File: src/rtl/mem_port_arbiter_pkg.sv
// mem_arb_pkg: shared types and default sizes for mem_port_arbiter (state enum, requester id, DW/AW/DEPTH defaults)
package mem_arb_pkg;
  localparam int DW_DEF = 16;
  localparam int AW_DEF = 16;
  localparam int DEPTH_DEF = 500;
  typedef enum logic [1:0] {IDLE, ACCESS, RESP} state_e;
  typedef enum logic {FETCH, DATA} id_e;
endpackage

File: src/rtl/mem_port_arbiter_if.sv
// mem_port_arbiter_if: fetch/data request+ack, shared rdata/err/busy and memory bus; master = requesters and memory, slave = arbiter
interface mem_port_arbiter_if #(
  parameter int DW = mem_arb_pkg::DW_DEF,
  parameter int AW = mem_arb_pkg::AW_DEF
);
  logic          f_req;
  logic [AW-1:0] f_addr;
  logic          f_ack;
  logic          d_req;
  logic          d_we;
  logic [AW-1:0] d_addr;
  logic [DW-1:0] d_wdata;
  logic          d_ack;
  logic [DW-1:0] rdata;
  logic          err;
  logic          busy;
  logic [AW-1:0] mem_addr;
  logic [DW-1:0] mem_datain;
  logic          mem_re;
  logic          mem_we;
  logic [DW-1:0] mem_dataout;
  modport master (
    output f_req, f_addr, d_req, d_we, d_addr, d_wdata, mem_dataout,
    input  f_ack, d_ack, rdata, err, busy, mem_addr, mem_datain, mem_re, mem_we
  );
  modport slave (
    input  f_req, f_addr, d_req, d_we, d_addr, d_wdata, mem_dataout,
    output f_ack, d_ack, rdata, err, busy, mem_addr, mem_datain, mem_re, mem_we
  );
endinterface

File: src/rtl/mem_port_arbiter_rr_arb2.sv
// rr_arb2: combinational 2-way round-robin pick (req[0]=FETCH, req[1]=DATA, last = previous winner -> one-hot gnt, valid)
module rr_arb2 import mem_arb_pkg::*; (
  input  logic [1:0] req,
  input  id_e        last,
  output logic [1:0] gnt,
  output logic       valid
);
  always_comb begin
    gnt = &req ? (last == FETCH ? 2'b10 : 2'b01) : req;
    valid = |req;
  end
endmodule

File: src/rtl/mem_port_arbiter.sv
// mem_port_arbiter: serialises fetch/data access to a single-port memory (clk, rst_n sync active-low, bus = mem_port_arbiter_if.slave; MEM_ARB_ADDR_CHECK_EN enables address range check)
module mem_port_arbiter import mem_arb_pkg::*; #(
  parameter int DW = DW_DEF,
  parameter int AW = AW_DEF,
  parameter int DEPTH = DEPTH_DEF
) (
  input logic clk,
  input logic rst_n,
  mem_port_arbiter_if.slave bus
);
`ifdef MEM_ARB_ADDR_CHECK_EN
  localparam bit CHK = 1'b1;
`else
  localparam bit CHK = 1'b0;
`endif
  state_e state_q, state_d;
  id_e last_q, last_d, id_q, id_d;
  logic [AW-1:0] addr_q, addr_d;
  logic we_q, we_d;
  logic [DW-1:0] wdata_q, wdata_d, rdata_q, rdata_d;
  logic [1:0] gnt;
  logic valid, grant, oor;
  rr_arb2 u_arb (.req({bus.d_req, bus.f_req}), .last(last_q), .gnt(gnt), .valid(valid));
  assign oor = CHK && (addr_q >= AW'(DEPTH));
  always_comb begin
    grant = state_q == IDLE && valid;
    state_d = state_q == IDLE ? (valid ? ACCESS : IDLE) : (state_q == ACCESS ? RESP : IDLE);
    id_d = grant ? (gnt[1] ? DATA : FETCH) : id_q;
    last_d = grant ? id_d : last_q;
    addr_d = grant ? (gnt[1] ? bus.d_addr : bus.f_addr) : addr_q;
    we_d = grant ? gnt[1] && bus.d_we : we_q;
    wdata_d = grant && gnt[1] ? bus.d_wdata : wdata_q;
    rdata_d = state_q == ACCESS && !we_q ? (oor ? '0 : bus.mem_dataout) : rdata_q;
  end
  always_ff @(posedge clk) begin
    if (!rst_n) begin
      state_q <= IDLE;
      last_q <= FETCH;
      id_q <= FETCH;
      addr_q <= '0;
      we_q <= 1'b0;
      wdata_q <= '0;
      rdata_q <= '0;
    end else begin
      state_q <= state_d;
      last_q <= last_d;
      id_q <= id_d;
      addr_q <= addr_d;
      we_q <= we_d;
      wdata_q <= wdata_d;
      rdata_q <= rdata_d;
    end
  end
  assign bus.mem_addr = addr_q;
  assign bus.mem_datain = wdata_q;
  assign bus.mem_re = rst_n && state_q == ACCESS && !we_q && !oor;
  assign bus.mem_we = rst_n && state_q == ACCESS && we_q && !oor;
  assign bus.f_ack = state_q == RESP && id_q == FETCH;
  assign bus.d_ack = state_q == RESP && id_q == DATA;
  assign bus.err = state_q == RESP && oor;
  assign bus.busy = state_q != IDLE;
  assign bus.rdata = rdata_q;
endmodule

File: src/flat_wrapper.sv
// flat-port wrapper written by rule: the top's interface ports become plain ports
module mem_port_arbiter_flat import mem_arb_pkg::*;
#(
  parameter int DW = DW_DEF,
  parameter int AW = AW_DEF,
  parameter int DEPTH = DEPTH_DEF
)
  (clk, rst_n, bus_f_req, bus_f_addr, bus_d_req, bus_d_we, bus_d_addr, bus_d_wdata, bus_mem_dataout, bus_f_ack, bus_d_ack, bus_rdata, bus_err, bus_busy, bus_mem_addr, bus_mem_datain, bus_mem_re, bus_mem_we);
  mem_port_arbiter_if #(.DW(DW), .AW(AW)) bus_i ();
  input logic clk;
  input logic rst_n;
  input wire logic [$bits(bus_i.f_req)-1:0] bus_f_req;
  input wire logic [$bits(bus_i.f_addr)-1:0] bus_f_addr;
  input wire logic [$bits(bus_i.d_req)-1:0] bus_d_req;
  input wire logic [$bits(bus_i.d_we)-1:0] bus_d_we;
  input wire logic [$bits(bus_i.d_addr)-1:0] bus_d_addr;
  input wire logic [$bits(bus_i.d_wdata)-1:0] bus_d_wdata;
  input wire logic [$bits(bus_i.mem_dataout)-1:0] bus_mem_dataout;
  output wire logic [$bits(bus_i.f_ack)-1:0] bus_f_ack;
  output wire logic [$bits(bus_i.d_ack)-1:0] bus_d_ack;
  output wire logic [$bits(bus_i.rdata)-1:0] bus_rdata;
  output wire logic [$bits(bus_i.err)-1:0] bus_err;
  output wire logic [$bits(bus_i.busy)-1:0] bus_busy;
  output wire logic [$bits(bus_i.mem_addr)-1:0] bus_mem_addr;
  output wire logic [$bits(bus_i.mem_datain)-1:0] bus_mem_datain;
  output wire logic [$bits(bus_i.mem_re)-1:0] bus_mem_re;
  output wire logic [$bits(bus_i.mem_we)-1:0] bus_mem_we;
  assign bus_i.f_req = bus_f_req;
  assign bus_i.f_addr = bus_f_addr;
  assign bus_i.d_req = bus_d_req;
  assign bus_i.d_we = bus_d_we;
  assign bus_i.d_addr = bus_d_addr;
  assign bus_i.d_wdata = bus_d_wdata;
  assign bus_i.mem_dataout = bus_mem_dataout;
  assign bus_f_ack = bus_i.f_ack;
  assign bus_d_ack = bus_i.d_ack;
  assign bus_rdata = bus_i.rdata;
  assign bus_err = bus_i.err;
  assign bus_busy = bus_i.busy;
  assign bus_mem_addr = bus_i.mem_addr;
  assign bus_mem_datain = bus_i.mem_datain;
  assign bus_mem_re = bus_i.mem_re;
  assign bus_mem_we = bus_i.mem_we;
  mem_port_arbiter #(.DW(DW), .AW(AW), .DEPTH(DEPTH)) u_core (.clk(clk), .rst_n(rst_n), .bus(bus_i));
endmodule
File: config.mk
export PLATFORM = asap7
export DESIGN_NAME = mem_port_arbiter_flat
export DESIGN_NICKNAME = d
export VERILOG_FILES = /design/src/rtl/mem_port_arbiter_pkg.sv /design/src/rtl/mem_port_arbiter_if.sv /design/src/rtl/mem_port_arbiter_rr_arb2.sv /design/src/rtl/mem_port_arbiter.sv /design/src/flat_wrapper.sv
export SDC_FILE = /design/constraint.sdc
export NUM_CORES = 1
export LEC_CHECK = 0
export BUFFER_PORTS_ARGS = -buffer_cell BUFx4_ASAP7_75t_R
export CORE_UTILIZATION = 54
export CORNER = TC
export CTS_BUF_LIST = BUFx2_ASAP7_75t_R
export CTS_CLUSTER_SIZE = 25
export DETAILED_ROUTE_END_ITERATION = 16
export GPL_TIMING_DRIVEN = 0
export HOLD_SLACK_MARGIN = 10.0
export PLACE_DENSITY = 0.95
export SYNTH_ARGS = -nofsm -noshare
export SYNTH_HDL_FRONTEND = slang
export SYNTH_HIERARCHICAL = 1
export SYNTH_MINIMUM_KEEP_SIZE = 0
export SYNTH_SLANG_ARGS = --single-unit
File: constraint.sdc
# times in ps, capacitances in fF
create_clock -name clk -period 363 [get_ports clk]
set_clock_uncertainty 10 [all_clocks]
set_input_delay 108.9 -clock clk [delete_from_list [all_inputs] [get_ports clk]]
set_output_delay 108.9 -clock clk [all_outputs]
set_load 2 [all_outputs]
==> results of run 1 <==
[worst register-to-register path, stage delays in order, from the launching register on]
cell and delay (ps):
DFFHQNx1 57, INVx1 16, AOI21x1 15, BUFx3 28, INVx1 30, BUFx3 36
AO21x1 22, OA211x2 25
[registers in the layout, indices dropped and copies added (netlist names)]
register / cells
u_core/bus.mem_addr: 16
u_core/bus.mem_datain: 16
u_core/bus.rdata: 16
u_core/id_q: 1
u_core/last_q: 1
u_core/state_q: 2
u_core/we_q: 1
[timing repair]
action / in CTS / in global routing
setup endpoints to repair: 5 / 4
gates resized for setup: 2 / 0
hold endpoints to repair: 0 / 0
setup buffers: 1 / 0
[cell type report]
| type | instances | area [sq um] | share of cell area [%] |
|---|---|---|---|
| plain buffers | 18 | 1.531 | 3.115 |
| clock buffers | 5 | 0.3645 | 0.7416 |
| clock inverters | 3 | 0.2187 | 0.4450 |
| inverters | 55 | 2.464 | 5.013 |
| multi-input cells | 150 | 15.03 | 30.58 |
| flip-flops and latches | 53 | 15.47 | 31.47 |
| well taps | 58 | 1.691 | 3.441 |
| tie cells | 1 | 0.04374 | 0.08899 |
| repair buffers | 121 | 12.33 | 25.10 |
[worst paths after layout]
kind                     startpoint                     end  slack [ps]  cells after the start
hold / removal    u_core/state_q[0]       u_core/state_q[1]          63                      2
setup reg to reg      u_core/last_q  u_core/bus.mem_addr[8]         111                      7
setup / recovery  u_core/state_q[1]               bus_d_ack          18                      4
hold reg to reg   u_core/state_q[0]       u_core/state_q[1]          63                      2
[routing by layer]
layer / wire length (um) / GRT usage, % / vias up
M7: 0 / 0 / -
M6: 0 / 0 / 0
M5: 63 / 4.851 / 0
M4: 94 / 4.776 / 66
M3: 360 / 18.45 / 193
M2: 279 / 20.05 / 1376
M1: - / - / 1168
[report_power, final]
group | internal (mW) | total [mW] | switching [mW]
Combinational | 0.0821 | 0.138 | 0.0556
Sequential | 0.196 | 0.203 | 0.00761
Clock | 0.0175 | 0.0726 | 0.0551
[stage by stage]
step                      hold slack, ps  instances  worst slack (ps)
final                              63.30        464             17.53
after global routing               63.68        464             6.687
after CTS                          63.65        466             1.532
after detailed placement           65.82        458             26.55
after global placement             65.36        458             28.48
after floorplan                    67.84        280             53.97
==> impl_metrics.csv, run 1 <==
group,metric,value,unit
timing,clock.fmax,2895,MHz
pwr,irDropWorstVdd,2461,uV
routing,drc_errors,0,
layout,layout_commonest_cell,"BUFx4",
layout,drive_gt1_share,58.87,%
clock_network,hold_buffers,0,
timing,setup_viol,0,
die,start_util,55.52,%
critical_path,start_kind,"flip-flop",
logic_synthesis,syn_area,34.74,sq um
critical_path,end_kind,"primary output",
clock_network,cts-buffers-inserted,5,
placed_design,io_buffers,120,
grt,grt_overflow_total,0,
die,io_pins,123,
logic_synthesis,netlist_instances,280,
timing,finalCritPeriodShare,95.17,%
worst_hold_path,min_path_type,"reg2reg",
critical_path,critPathSlowestCell,"DFFHQNx1",
pwr,p_total,0.4137,mW
logic_synthesis,synth_area_per_cell,0.1241,sq um
timing,slew_headroom,80.67,%
routing,drt-initial-drc-count,61,
die,die-area,100.4,sq um
clock_network,clk_latency,58,ps
timing,hold_viol,0,
clock_network,clk_pin_slew,48,ps
timing,worstMarginPinSlew,61.87,ps
critical_path,path_buf_inv,3,
flow_run,cap_violations,0,
placed_design,gp_congestion,0.5229,
routing,num_vias,2803,
critical_path,critical_path.max_fanout,18,
layout,antenna_cells,0,
pwr,p_per_area,8418,nW/um^2
clock_network,cts_max_level,2,
layout,fin_util,78.54,%
grt,grt_pass1_vias,2788,
critical_path,cp_top_family,"buffers and inverters",
layout,syn_to_final_growth,41.46,%
routing,ant_nets,0,
die,core_area,62.58,sq um
layout,fin_nets,474,
critical_path,cp.required,244,ps
critical_path,critPathArrivalTime,227,ps
die,rows,29,
routing,first_pass_iters,4,
logic_synthesis,synth_nets,349,
routing,routed_via_density,6.041,
grt,grt_max_degree,19,
grt,grt_usage,9.763,%
critical_path,critPathKind,"reg2out",
clock_network,clockBufferDepth,2,
outcome,status,"completed",
placed_design,dp_hpwl,649.8,um
timing,fin_crit,345.5,ps
timing,slew_violations,0,
critical_path,cpPeakStageDelay,61,ps
routing,wl_per_cell,1.718,um
timing,rsz0062_at_grt,"no",
die,die_w,10.02,um
die,die_h,10.02,um
layout,stdcell_area,49.15,sq um
layout,fillers,320,
clock_network,cts-root-buf,"BUFx2",
logic_synthesis,synth_warnings,34,
clock_network,clock_sinks,53,
timing,setup-tns-final,0,ps
pwr,leakage,47.46,nW
critical_path,crit_chain,"BUFx6f > INVx3 > AND3x1 > BUFx4",
grt,grt_pass1_wl,1265,um
clock_network,cts_tree,"done",
routing,wirelength,797,um
layout,layout_common_cells,"120 x BUFx4, 52 x INVx1, 52 x DFFHQNx1",
placed_design,placed_area,48.68,sq um
No activity file was read; power rests on OpenSTA's default activity.
==> inputs of run 2 (changes only) <==
CORE_ASPECT_RATIO = 0.8   (was unset)
==> impl_metrics.csv, run 2 (same netlist as run 1, synthesis figures left out) <==
group,metric,value,unit
outcome,status,"completed",
routing,drc_errors,0,
placed_design,gp_congestion,0.5361,
grt,grt_pass1_vias,2844,
grt,top_usage_layer,"M2",
layout,fin_nets,475,
clock_network,cts-buffers-inserted,5,
timing,setup_viol,0,
worst_hold_path,hold_start,"u_core/state_q[0]",
layout,drive_gt1_share,58.97,%
worst_hold_path,hold_end,"u_core/state_q[1]",
pwr,power.switching,0.1190,mW
clock_network,clockBufferDepth,2,
layout,fin_util,78.44,%
timing,clock.fmax,2867,MHz
grt,grt_pass1_wl,1281,um
critical_path,end_kind,"primary output",
placed_design,dp_hpwl,657.4,um
critical_path,reg2regPathDepth,7,
timing,finalCritPeriodShare,96.09,%
routing,wirelength,795,um
layout,multi_input_area,15.03,sq um
die,die-area,100.6,sq um
timing,worstMarginPinSlew,59.16,ps
placed_design,placed_area,48.51,sq um
pwr,leakage,47.64,nW
flow_run,cap_violations,0,
clock_network,clk_latency,59,ps
critical_path,r2r_end,"u_core/bus.mem_addr[13]",
die,die_w,10.97,um
layout,layout_common_cells,"120 x BUFx4, 52 x INVx1, 52 x DFFHQNx1",
pwr,p_comb_share,33.3,%
routing,drt-initial-drc-count,41,
timing,fin_crit,348.8,ps
placed_design,io_buffers,120,
critical_path,crit_chain,"INVx1 > AND3x1 > AND2x2 > BUFx4",
timing,hold_viol,0,
critical_path,cp.required,244,ps
clock_network,clock_sinks,53,
routing,routed_via_density,6.322,
clock_network,cts_tree,"done",
critical_path,start_kind,"flip-flop",
clock_network,cts_max_level,2,
grt,grt_max_degree,20,
routing,ant_nets,0,
clock_network,clk_pin_slew,49,ps
layout,antenna_cells,0,
timing,rsz0062_at_grt,"no",
die,core_area,62.55,sq um
grt,grt_usage,9.753,%
pwr,pwr-share-seq,49.1,%
grt,grt_overflow_total,0,
timing,slew_headroom,81.51,%
layout,layout_commonest_cell,"BUFx4",
critical_path,critPathArrivalTime,230,ps
routing,wl_per_cell,1.732,um
layout,stdcell_area,49.06,sq um
pwr,swShare,28.70,%
grt,grtUsagem3,18.64,%
layout,final-seq-area,15.47,sq um
layout,syn_to_final_growth,41.21,%
timing,setup-tns-final,0,ps
grt,grt.m4_usage,4.256,%
pwr,irDropWorstVdd,2268,uV
die,io_pins,123,
worst_hold_path,worstHoldPathCells,2,
die,rows,26,
pwr,clockPowerShare,17.6,%
die,start_util,55.55,%
critical_path,cpPeakStageDelay,73,ps
worst_hold_path,min_path_type,"reg2reg",
pwr,p_per_area,8450,nW/um^2
critical_path,startpoint,"u_core/state_q[0]",
critical_path,r2r_slack,115,ps
routing,first_pass_iters,3,
timing,slew_violations,0,
clock_network,cts-root-buf,"BUFx2",
die,die_h,9.174,um
critical_path,worstReg2RegStart,"u_core/last_q",
critical_path,critPathSlowestCell,"DFFHQNx2",
critical_path,critPathKind,"reg2out",
critical_path,critical_path.max_fanout,3,
grt,grtUsagem2,19.92,%
layout,fillers,301,
pwr,p_total,0.4146,mW
pwr,p_int,0.2956,mW
routing,num_vias,2902,
run 2: cell count changes in the layout (fill, tap and decap cells not counted), sizes merged:
cell  before  now
BUF      144  145
run 2: critical path, delay by kind of cell, from the launching register on:
family	cells	cell delay [ps]
flip-flops	1	73
buffers and inverters	2	42
AND/OR/NAND/NOR	2	55
run 2: how the worst max path moves through the flow:
stage                  to  slack [ps]  depth (start not counted)
2_1_floorplan  bus_mem_re          54                          3
3_3_place_gp   bus_mem_we          28                          4
3_5_place_dp   bus_mem_re          25                          4
4_1_cts        bus_mem_we         0.6                          4
5_1_grt        bus_mem_re           5                          4
6_report       bus_mem_re          14                          4
run 2: through the flow:
stage,hold WS [ps],setup WS [ps],instances
5_1_grt,65.37,4.765,459
3_3_place_gp,65.32,27.95,452
6_report,61.35,14.18,459
2_1_floorplan,67.84,53.97,280
4_1_cts,60.68,0.5763,459
3_5_place_dp,65.88,24.63,452
run 2: timing repair:
| item | in CTS | in global routing |
|---|---|---|
| setup buffers | 1 | 1 |
| resized for setup | 2 | 0 |
| pin swaps | 0 | 0 |
| hold buffers | 0 | 0 |
| setup endpoints to repair | 5 | 1 |
run 2: area by class of cell:
class / instances / share of cell area [%]
flip-flops and latches: 53 / 31.53
clock inverters: 3 / 0.4458
plain buffers: 18 / 3.120
tie cells: 1 / 0.08915
repair buffers: 122 / 25.32
clock buffers: 5 / 0.7429
inverters: 55 / 5.022
multi-input cells: 150 / 30.64
well taps: 52 / 3.091
run 2: power groups by stage:
| stage | Combinational (mW) | Clock [mW] | Sequential (mW) |
|---|---|---|---|
| finish | 0.138 | 0.0731 | 0.203 |
| global placement | 0.136 | 0 | 0.211 |
| CTS | 0.139 | 0.0734 | 0.204 |
| detailed placement | 0.138 | 0 | 0.212 |
| floorplan | 0.0823 | 0 | 0.211 |
| global route | 0.144 | 0.0775 | 0.204 |
run 2: per-layer routing:
metal,vias to the layer above,wire (um)
M1,1170,-
M2,1458,290
M3,205,364
M4,69,85
M5,0,55
M6,0,0
M7,-,0
==> inputs of run 3 (changes only) <==
BUFFER_PORTS_ARGS = unset   (was -buffer_cell BUFx4_ASAP7_75t_R)
CORE_UTILIZATION = 60   (was 54)
DONT_BUFFER_PORTS = 1   (was unset)
PLACE_DENSITY = 0.84   (was 0.95)
==> impl_metrics.csv, run 3 (same netlist as run 1, synthesis figures left out) <==
group,metric,value,unit
outcome,status,"completed",
routing,wl_m3,253,um
pwr,irDropWorstVdd,2271,uV
flow_run,cap_violations,0,
grt,grt_usage,8.843,%
routing,drt-initial-drc-count,84,
placed_design,dp_hpwl,537.7,um
critical_path,worstReg2RegStart,"u_core/last_q",
timing,worstMarginPinSlew,58.04,ps
routing,wirelength,689,um
routing,wl_per_cell,2.051,um
clock_network,hold_buffers,0,
layout,layout_common_cells,"53 x INVx1, 52 x DFFHQNx1, 47 x OA211x2",
worst_hold_path,hold_start,"bus_d_wdata[5]",
die,core_area,54.94,sq um
critical_path,critical_path.max_fanout,10,
clock_network,clk_pin_slew,47,ps
pwr,p_per_area,9898,nW/um^2
worst_hold_path,worstHoldPathCells,1,
timing,fin_hold_ws,49.24,ps
timing,setup_viol,0,
layout,fillers,298,
die,die-area,92.52,sq um
clock_network,clk_latency,58,ps
routing,num_vias,2392,
clock_network,clock_sinks,53,
timing,slew_headroom,81.86,%
die,start_util,63.24,%
timing,hold_viol,0,
critical_path,critPathSlowestCell,"DFFHQNx1",
layout,fin_util,66.91,%
grt,grt_pass1_wl,1045,um
grt,grt_pass1_vias,2240,
routing,first_pass_iters,3,
placed_design,io_buffers,0,
critical_path,end_kind,"primary output",
critical_path,r2r_slack,112,ps
die,die_h,8.806,um
pwr,leakage,30.71,nW
clock_network,cts-buffers-inserted,5,
placed_design,dp_slack,45.81,ps
routing,routed_via_density,7.119,
placed_design,gp_congestion,0.5409,
critical_path,startpoint,"u_core/we_q",
timing,fin_ws,11.79,ps
die,io_pins,123,
routing,m2Wirelength,269,um
timing,setup-tns-final,0,ps
critical_path,critPathKind,"reg2out",
critical_path,reg2regPathDepth,7,
routing,top_layer_used,"M5",
critical_path,crit_chain,"INVx1 > BUFx2 > AND2x2",
clock_network,cts_tree,"done",
clock_network,clockBufferDepth,2,
timing,rsz0062_at_grt,"no",
critical_path,cpPeakStageDelay,66,ps
layout,antenna_cells,0,
layout,layout_commonest_cell,"INVx1",
grt,grt_max_degree,16,
grt,grt_overflow_total,0,
clock_network,cts_max_level,2,
timing,fin_crit,351.2,ps
routing,dr_wl_m4,99,um
layout,drive_gt1_share,41.67,%
die,die_w,10.51,um
critical_path,critPathArrivalTime,232,ps
critical_path,cp.required,244,ps
routing,drc_errors,0,
worst_hold_path,min_path_type,"in2reg",
timing,clock.fmax,2847,MHz
timing,slew_violations,0,
routing,ant_nets,0,
critical_path,start_kind,"flip-flop",
clock_network,cts-root-buf,"BUFx2",
die,rows,24,
timing,finalCritPeriodShare,96.75,%
pwr,p_total,0.3638,mW
layout,fin_nets,357,
layout,syn_to_final_growth,5.792,%
[run 3: cell count changes in the layout (fill, tap and decap cells not counted), sizes merged]
cell / before / now
BUF: 145 / 27
INV: 58 / 57
[run 3: final timing paths]
kind                                    to
setup / recovery                bus_mem_we
hold / removal    u_core/bus.mem_datain[5]
setup reg to reg    u_core/bus.mem_addr[9]
hold reg to reg          u_core/state_q[1]
[run 3: power breakdown]
| part | total [mW] | switching [mW] | internal [mW] | leakage [nW] |
|---|---|---|---|---|
| logic | 0.0913 | 0.0481 | 0.0431 | 18.2 |
| clock network | 0.0692 | 0.0528 | 0.0164 | 0.495 |
| registers | 0.203 | 0.00759 | 0.196 | 12.0 |
| total | 0.364 | 0.109 | 0.255 | 30.7 |
[run 3: per-layer routing]
layer	GRT usage, %	up-vias
M7	0	-
M1	-	933
M3	13.11	204
M6	0	0
M2	20.57	1185
M5	5.139	0
M4	5.499	70
[run 3: final cells by class]
| type | instances | area [sq um] | area share [%] |
|---|---|---|---|
| buffer | 21 | 1.764 | 4.800 |
| clock buffer | 5 | 0.3645 | 0.9917 |
| clock inverter | 2 | 0.1458 | 0.3967 |
| inverter | 55 | 2.449 | 6.664 |
| multi-input combinational | 150 | 15.03 | 40.90 |
| sequential | 53 | 15.47 | 42.09 |
| tap | 48 | 1.400 | 3.808 |
| tie | 1 | 0.04374 | 0.1190 |
| timing repair buffer | 1 | 0.08748 | 0.2380 |
[run 3: per-stage QoR]
stage / instances / cell area [sq um]
floorplan: 280 / 34.74
global placement: 328 / 36.14
detailed placement: 328 / 36.14
CTS: 335 / 36.67
global route: 336 / 36.76
finish: 336 / 36.76
[run 3: timing repair]
item,in CTS,in global routing
setup endpoints to repair,2,2
setup buffers,0,1
gates resized for setup,1,0
cloned,0,0
[run 3: critical path: cells and delay by family, from the launching register on]
family	cells	cell delay (ps)
buffers and inverters	2	79
DFF	1	66
and+or+nand+nor	1	29
